**config.mk**
```make
export PLATFORM = asap7
export DESIGN_NAME = id_stage_hz
export DESIGN_NICKNAME = d
export VERILOG_FILES = /design/src/rtl/id_stage_hz.sv
export SDC_FILE = /design/constraint.sdc
export NUM_CORES = 2
export LEC_CHECK = 0
export BUFFER_PORTS_ARGS = -buffer_cell BUFx2_ASAP7_75t_R
export CORE_MARGIN = 2
export CORE_UTILIZATION = 50
export CORNER = TC
export DETAILED_ROUTE_END_ITERATION = 12
export PLACE_DENSITY_LB_ADDON = 0.08
export SKIP_CTS_REPAIR_TIMING = 1
export SYNTH_ARGS = -nofsm -noshare
export SYNTH_HDL_FRONTEND = slang
export SYNTH_SLANG_ARGS = --single-unit
```
**constraint.sdc**
```tcl
# times in ps, capacitances in fF
create_clock -name clk -period 500 [get_ports clk]
set_input_delay 25 -clock clk [delete_from_list [all_inputs] [get_ports clk]]
set_output_delay 25 -clock clk [all_outputs]
set_load 5 [all_outputs]
```
**src/rtl/id_stage_hz.sv**
```systemverilog
// MIPS decode stage: control decoder, register file with optional WB->ID bypass,
// sign extender, ID/EX register, and load-use bubble insertion with flush/hold.
module id_stage_hz #(
    parameter int unsigned DATA_W    = 32,
    parameter int unsigned RA_W      = 5,
    parameter int unsigned BYPASS_EN = 1
) (
    input  logic              clk,
    input  logic              rst,
    input  logic [31:0]       IF_ID_instrout,
    input  logic [DATA_W-1:0] IF_ID_npcout,
    input  logic [RA_W-1:0]   MEM_WB_rd,
    input  logic              MEM_WB_regwrite,
    input  logic [DATA_W-1:0] WB_mux5_writedata,
    input  logic              ex_flush,
    input  logic              ex_hold,
    output logic              stall_req,
    output logic [1:0]        wb_ctlout,
    output logic [2:0]        m_ctlout,
    output logic              regdst,
    output logic              alusrc,
    output logic [1:0]        aluop,
    output logic [DATA_W-1:0] npcout,
    output logic [DATA_W-1:0] rdata1out,
    output logic [DATA_W-1:0] rdata2out,
    output logic [DATA_W-1:0] s_extendout,
    output logic [RA_W-1:0]   instrout_2016,
    output logic [RA_W-1:0]   instrout_1511
);

    localparam int unsigned NumRegs = 2 ** RA_W;

    logic [5:0]        opcode;
    logic [RA_W-1:0]   rs_addr, rt_addr, rd_addr;
    logic signed [15:0] imm_s;
    logic [DATA_W-1:0] sext;

    assign opcode  = IF_ID_instrout[31:26];
    assign rs_addr = RA_W'(IF_ID_instrout[25:21]);
    assign rt_addr = RA_W'(IF_ID_instrout[20:16]);
    assign rd_addr = RA_W'(IF_ID_instrout[15:11]);
    assign imm_s   = IF_ID_instrout[15:0];
    assign sext    = DATA_W'(imm_s);

    logic [1:0] dec_wb;
    logic [2:0] dec_m;
    logic       dec_regdst, dec_alusrc;
    logic [1:0] dec_aluop;

    always_comb begin
        dec_wb     = 2'b00;
        dec_m      = 3'b000;
        dec_regdst = 1'b0;
        dec_alusrc = 1'b0;
        dec_aluop  = 2'b00;
        unique case (opcode)
            6'b000000: begin
                dec_wb     = 2'b10;
                dec_regdst = 1'b1;
                dec_aluop  = 2'b10;
            end
            6'b100011: begin
                dec_wb     = 2'b11;
                dec_m      = 3'b010;
                dec_alusrc = 1'b1;
            end
            6'b101011: begin
                dec_m      = 3'b001;
                dec_alusrc = 1'b1;
            end
            6'b000100: begin
                dec_m     = 3'b100;
                dec_aluop = 2'b01;
            end
            default: ;
        endcase
    end

    // Register file; r0 is never written, so it stays zero after reset.
    logic [DATA_W-1:0] rf_q [NumRegs];
    logic [DATA_W-1:0] rf_d [NumRegs];
    logic              wr_en;

    assign wr_en = MEM_WB_regwrite && (MEM_WB_rd != '0);

    always_comb begin
        rf_d = rf_q;
        if (wr_en) rf_d[MEM_WB_rd] = WB_mux5_writedata;
    end

    always_ff @(posedge clk) begin
        if (rst) rf_q <= '{default: '0};
        else     rf_q <= rf_d;
    end

    logic [DATA_W-1:0] rdata1, rdata2;

    always_comb begin
        rdata1 = rf_q[rs_addr];
        if ((BYPASS_EN != 0) && wr_en && (MEM_WB_rd == rs_addr)) rdata1 = WB_mux5_writedata;
        if (rs_addr == '0) rdata1 = '0;
        rdata2 = rf_q[rt_addr];
        if ((BYPASS_EN != 0) && wr_en && (MEM_WB_rd == rt_addr)) rdata2 = WB_mux5_writedata;
        if (rt_addr == '0) rdata2 = '0;
    end

    // ID/EX pipeline register
    logic [1:0]        wb_q, wb_d;
    logic [2:0]        m_q, m_d;
    logic              regdst_q, regdst_d, alusrc_q, alusrc_d;
    logic [1:0]        aluop_q, aluop_d;
    logic [DATA_W-1:0] npc_q, npc_d, rd1_q, rd1_d, rd2_q, rd2_d, sext_q, sext_d;
    logic [RA_W-1:0]   rt_q, rt_d, rd_q, rd_d;
    logic              hazard, bubble;

    assign hazard    = m_q[1] && (rt_q != '0) && ((rt_q == rs_addr) || (rt_q == rt_addr));
    assign stall_req = hazard || ex_hold;
    assign bubble    = ex_flush || hazard;

    always_comb begin
        wb_d     = wb_q;
        m_d      = m_q;
        regdst_d = regdst_q;
        alusrc_d = alusrc_q;
        aluop_d  = aluop_q;
        npc_d    = npc_q;
        rd1_d    = rd1_q;
        rd2_d    = rd2_q;
        sext_d   = sext_q;
        rt_d     = rt_q;
        rd_d     = rd_q;
        // Flush overrides hold; otherwise hold freezes the whole entry.
        if (ex_flush || !ex_hold) begin
            npc_d    = IF_ID_npcout;
            rd1_d    = rdata1;
            rd2_d    = rdata2;
            sext_d   = sext;
            rt_d     = rt_addr;
            rd_d     = rd_addr;
            wb_d     = bubble ? 2'b00 : dec_wb;
            m_d      = bubble ? 3'b000 : dec_m;
            regdst_d = bubble ? 1'b0 : dec_regdst;
            alusrc_d = bubble ? 1'b0 : dec_alusrc;
            aluop_d  = bubble ? 2'b00 : dec_aluop;
        end
    end

    always_ff @(posedge clk) begin
        if (rst) begin
            wb_q     <= '0;
            m_q      <= '0;
            regdst_q <= 1'b0;
            alusrc_q <= 1'b0;
            aluop_q  <= '0;
            npc_q    <= '0;
            rd1_q    <= '0;
            rd2_q    <= '0;
            sext_q   <= '0;
            rt_q     <= '0;
            rd_q     <= '0;
        end else begin
            wb_q     <= wb_d;
            m_q      <= m_d;
            regdst_q <= regdst_d;
            alusrc_q <= alusrc_d;
            aluop_q  <= aluop_d;
            npc_q    <= npc_d;
            rd1_q    <= rd1_d;
            rd2_q    <= rd2_d;
            sext_q   <= sext_d;
            rt_q     <= rt_d;
            rd_q     <= rd_d;
        end
    end

    assign wb_ctlout     = wb_q;
    assign m_ctlout      = m_q;
    assign regdst        = regdst_q;
    assign alusrc        = alusrc_q;
    assign aluop         = aluop_q;
    assign npcout        = npc_q;
    assign rdata1out     = rd1_q;
    assign rdata2out     = rd2_q;
    assign s_extendout   = sext_q;
    assign instrout_2016 = rt_q;
    assign instrout_1511 = rd_q;

endmodule
```
-- Yosys cells after proc, flatten, opt, wreduce, memory -nomap -nowiden
Cells that the tools add are included.
- memories: 0
- logic and storage cells: 97
- ROM bits: 0
- bits in latches: 0
- bits in registers: 1155
- bits in writable memories: 0
- output and inout port bits: 148
- multiply operators: 0
- eq/ne operators: 7
- order comparisons: 4
- bitwise operators: 3
- div/mod/pow operators: 0
- muxes and demuxes: 23
- shift-type cells: 0
- reduce and logical (&&, ||, !) cells: 17
- add/subtract/negate cells: 0
- operators by type and width (kind ; count):
    1024-bit bitwise mux ; 1
    32-bit binary-select mux with 5-bit select ; 2
    32-bit 2-to-1 mux ; 9
    32-bit demux with 5-bit select ; 1
    5-bit equality test ; 4
    6-bit greater-or-equal comparator, second input constant ; 3
    5-bit inverter with 6-bit output ; 3
    6-bit equality test, second input constant ; 2
    5-bit logical NOT ; 2
    5-bit nonzero test ; 2
    3-bit case mux with 3 select lines ; 1
    2-bit case mux with 2 select lines ; 2
    6-bit by 3-bit equality test with 1-bit output, second input constant ; 1
    1-bit logical AND ; 6
    6-bit logical NOT ; 1
    6-bit by 1-bit < comparator with 1-bit output, second input constant ; 1
    1-bit logical OR ; 4
    1-bit 2-to-1 mux ; 4
    2-bit 2-to-1 mux ; 2
    3-bit 2-to-1 mux ; 1
    2-bit OR reduction ; 1
    1-bit logical NOT ; 1

-- Depth between registers and ports, before layout
- depth in word-level cells: 6
- mapped depth: 10
- gate-level depth less buffers: 6

-- Worst setup path before layout
OpenSTA, ideal clock, no wires.
- path type: input-to-reg
- from: input port MEM_WB_rd[0]
- to: register rd2_q[18] (netlist: rdata2out[18])
- data arrival time: 253.8 ps
- cell stages on the path: 9
- setup slack: 226.1 ps
- buffers on the path: 3
- data required time: 479.9 ps
- cell sequence: BUFx3 XOR2x2 OR3x1 OR4x1 BUFx4f INVx1 BUFx2 AO221x1 OA211x2
- longest elaborated chain between the ends: 5
- elaborated cells between the ends (all ways): 6
- classes of those cells: eq/ne: 1; mux: 2; reduce/logical: 3
- RTL lines (item ; line ; text):
    start, declared ; 12 ; input logic [RA_W-1:0] MEM_WB_rd,
    5-bit nonzero test ; 84 ; assign wr_en = MEM_WB_regwrite && (MEM_WB_rd != '0);
    1-bit logical AND ; 84 ;
    1-bit logical AND (*) ; 103 ; if ((BYPASS_EN != 0) && wr_en && (MEM_WB_rd == rt_addr)) rdata2 = WB_mux5_writedata;
    32-bit 2-to-1 mux (*) ; 103 ;
    32-bit 2-to-1 mux (*) ; 104 ; if (rt_addr == '0) rdata2 = '0;
    end signal, assigned ; 169 ; rd2_q <= rd2_d;
    end, declared ; 112 ; logic [DATA_W-1:0] npc_q, npc_d, rd1_q, rd1_d, rd2_q, rd2_d, sext_q, sext_d;
Mark *: on every way between the ends. The rest lies on a longest branch, timed or not.
A chain may end at the register's enable or synchronous reset.

-- Final worst setup path
- from: input port IF_ID_instrout[21]
- to: output port stall_req
- longest elaborated chain between the ends: 4
- RTL lines (item ; line ; text):
    start, declared ; 10 ; input logic [31:0] IF_ID_instrout,
    5-bit equality test ; 116 ; assign hazard = m_q[1] && (rt_q != '0) && ((rt_q == rs_addr) || (rt_q == rt_addr));
    1-bit logical OR ; 116 ;
    1-bit logical AND ; 116 ;
    1-bit logical OR ; 117 ; assign stall_req = hazard || ex_hold;
    end, declared ; 17 ; output logic stall_req,
No other way between the ends.

==> flow_summary.yaml <==
worst_setup_path:
  worstPathRequired_ps: 475
  cp-start-kind: "primary input"
  endpoint_kind: "output pin"
  ff2ff_setup_slack_ps: 198
  startpoint: "IF_ID_instrout[21]"
  cp_max_fo: 89
  timing.rr.end: "wb_ctlout[0]"
  cp.arrival_ps: 382
  reg2reg_depth: 8
  r2r_start: "instrout_2016[3]"
  path_class: "primary input to output pin"
clock_network:
  ctsRootBufferMaster: "BUFx16f"
  clk_latency_ps: 100
  cts_tree: "done"
  clock-sinks: 1115
  clock_path_buffers: 3
  cts_buffers: 67
  path_clk_slew_ps: 18
  htree_levels: 3
cells_and_area:
  fillers: 9728
  final_core_util: 0.5226
  area_delta_synth_final_pct: 3.532
  nets: 7824
  post_layout_nonfiller_instances: 8169
  antenna_cells: 0
  final_area_sq_um: 992.5
  drive_gt1_frac: 0.3927
place:
  numPlacedInstances: 7917
  io_buffers: 253
  preCtsSetupSlack_ps: 89.57
  routabilityCongestion: 0.6036
  dp_hpwl_mm: 19.92
  placed_area_sq_um: 944.4
sta:
  tightest_slew_ps: 365.3
  timing.hold.ws_ps: 6.637
  grt_setup_unrepaired: "no"
  timing.final.ws_setup_ps: 93.40
  setup_tns_ps: 0
  fmax_ghz: 2.459
  max_slew_margin: -0.1415
  clock_skew_ps: 9.947
  setup_violations: 0
  fin_crit_sh: 0.8132
  final_hold_viol_count: 0
  maxSlewViolCount: 34
  finalCriticalPeriod_ps: 406.6
floorplanning:
  die_w_um: 47.79
  ios: 254
  die_h_um: 47.79
  rows: 161
  core_sq_um: 1899
  initial_utilization: 0.5048
  dieArea_sq_um: 2283
pwr:
  total_leakage_power_nw: 958.0
  vdd_drop_max_mv: 8.224
  fin_total_pwr_mw: 6.426
  p_per_area_nw_per_um2: 6475
outcome:
  status: "finished, violations left"
  violations: "max-slew violations"
global_routing:
  grt_pass1_vias: 64375
  grt_max_degree: 135
  grt-ovfl-total: 0
  top_usage_layer: "M2"
  use_m2: 0.3843
  use_m4: 0.05848
  grt_util_m3: 0.3405
  grt_use_total: 0.1674
  grt_first_pass_wirelength_mm: 45.68
synth:
  ys_seq_area_frac: 0.3392
  netlist_top_cells_area: "DFFHQNx1 34%, OA211x2 21%, NAND2x1 13%"
  synth_largest_area_cell: "DFFHQNx1"
  synthCells: 7986
  synth-seq-cells: 1115
  yosysTopAreaCellShare: 0.3392
  yosysWarnings: 1
  syn_area_sq_um: 958.6
  yosysUniqueCellTypes: 33
  avgSynthCellArea_sq_um: 0.1200
  syn_nets: 8092
hold_path:
  hold_depth: 5
  min_path_type: "primary input to register"
  hp-start: "IF_ID_npcout[0]"
  hold_end: "npcout[0]"
drt:
  drt-total-wl_mm: 33.69
  drc: 0
  ant_nets: 0
  drtIter0Drc: 2459
  wl_per_cell_um: 4.124
  drt-pass1-iter-count: 6
  vias_per_cell: 9.942
  vias: 81217
flow_run:
  drv_cap: 0
-- cell usage after synthesis --
master / number
BUFx6f: 8
BUFx4f: 5
OR3x1: 127
AO221x1: 132
AND4x1: 1
AO21x1: 780
OR5x1: 27
INVx1: 686
OR4x1: 42
OR2x2: 64
AO32x1: 40
AND2x2: 66
AO33x2: 2
OA21x2: 395
OA22x2: 1
BUFx12f: 1
BUFx2: 893
OA211x2: 1747
AO31x2: 5
AOI211x1: 22
AND3x1: 101
OAI22x1: 3
AOI21x1: 18
OA31x2: 7
BUFx3: 43
XNOR2x2: 10
DFFHQNx1: 1115
NAND2x1: 1440
XOR2x2: 10
NOR2x1: 129
AND5x1: 1
INVx2: 3
OAI21x1: 62
-- worst max path at each step --
stage	end	cells past startpoint
after detailed placement	rdata1out[15]	8
after global placement	rdata1out[15]	8
after CTS	stall_req	5
final	stall_req	7
after floorplan	rdata2out[18]	9
after global routing	stall_req	7
-- registers in the layout (all words and copies together), names as in the netlist --
register	cells
rdata2out	32
wb_ctlout	2
aluop	1
s_extendout	16
alusrc	1
m_ctlout	1
rf_q	992
npcout	32
rdata1out	32
regdst	1
instrout_2016	5
-- worst max-delay path, cell delays in order --
cell      delay (ps)
BUFx8             30
BUFx6f            40
XNOR2x2           63
OR5x1             49
AOI211x1          23
OR2x2             27
BUFx2             29
-- final cells by class --
| type | instances | area, sq um | area share |
|---|---|---|---|
| Clock buffer | 113 | 37.24 | 0.03752 |
| Clock inverter | 4 | 0.6269 | 0.0006317 |
| Inverter | 689 | 30.49 | 0.03072 |
| Multi-Input combinational cell | 5232 | 532.4 | 0.5365 |
| Sequential cell | 1115 | 325.1 | 0.3276 |
| Tap cell | 403 | 11.75 | 0.01184 |
| Timing Repair Buffer | 613 | 54.81 | 0.05522 |
-- routing by layer --
| metal | part of all wire | wire, um |
|---|---|---|
| M7 | 0 | 0 |
| M6 | 0.00024 | 8 |
| M5 | 0.030 | 1019 |
| M4 | 0.15 | 4941 |
| M3 | 0.48 | 16170 |
| M2 | 0.34 | 11560 |
-- power breakdown --
group	total [mW]	internal, mW	switching [mW]
combinational	1.01	0.418	0.594
clock	2.66	1.65	1.01
sequential	2.75	2.72	0.0333
total	6.43	4.79	1.64
-- cell families after synthesis --
logic type,Yosys count,synth area share
AO/OA/AOI/OAI,3214,0.3682
AND/OR/NAND/NOR,1998,0.1838
XOR/XNOR,20,0.003346
buffers and inverters,1639,0.1054
flip-flops,1115,0.3392
-- placed cells by master (no fill, tap or decap), drive strengths merged, types with 18 or more instances in the layout --
master     n
OA211   1747
NAND2   1440
DFFHQN  1115
AO21     780
BUF      726
INV      692
OA21     395
AO221    132
NOR2     129
OR3      127
AND3     101
AND2      66
OR2       64
OAI21     62
OR4       42
AO32      40
OR5       27
AOI211    22
AOI21     18
No activity file was read; power rests on OpenSTA's default activity.
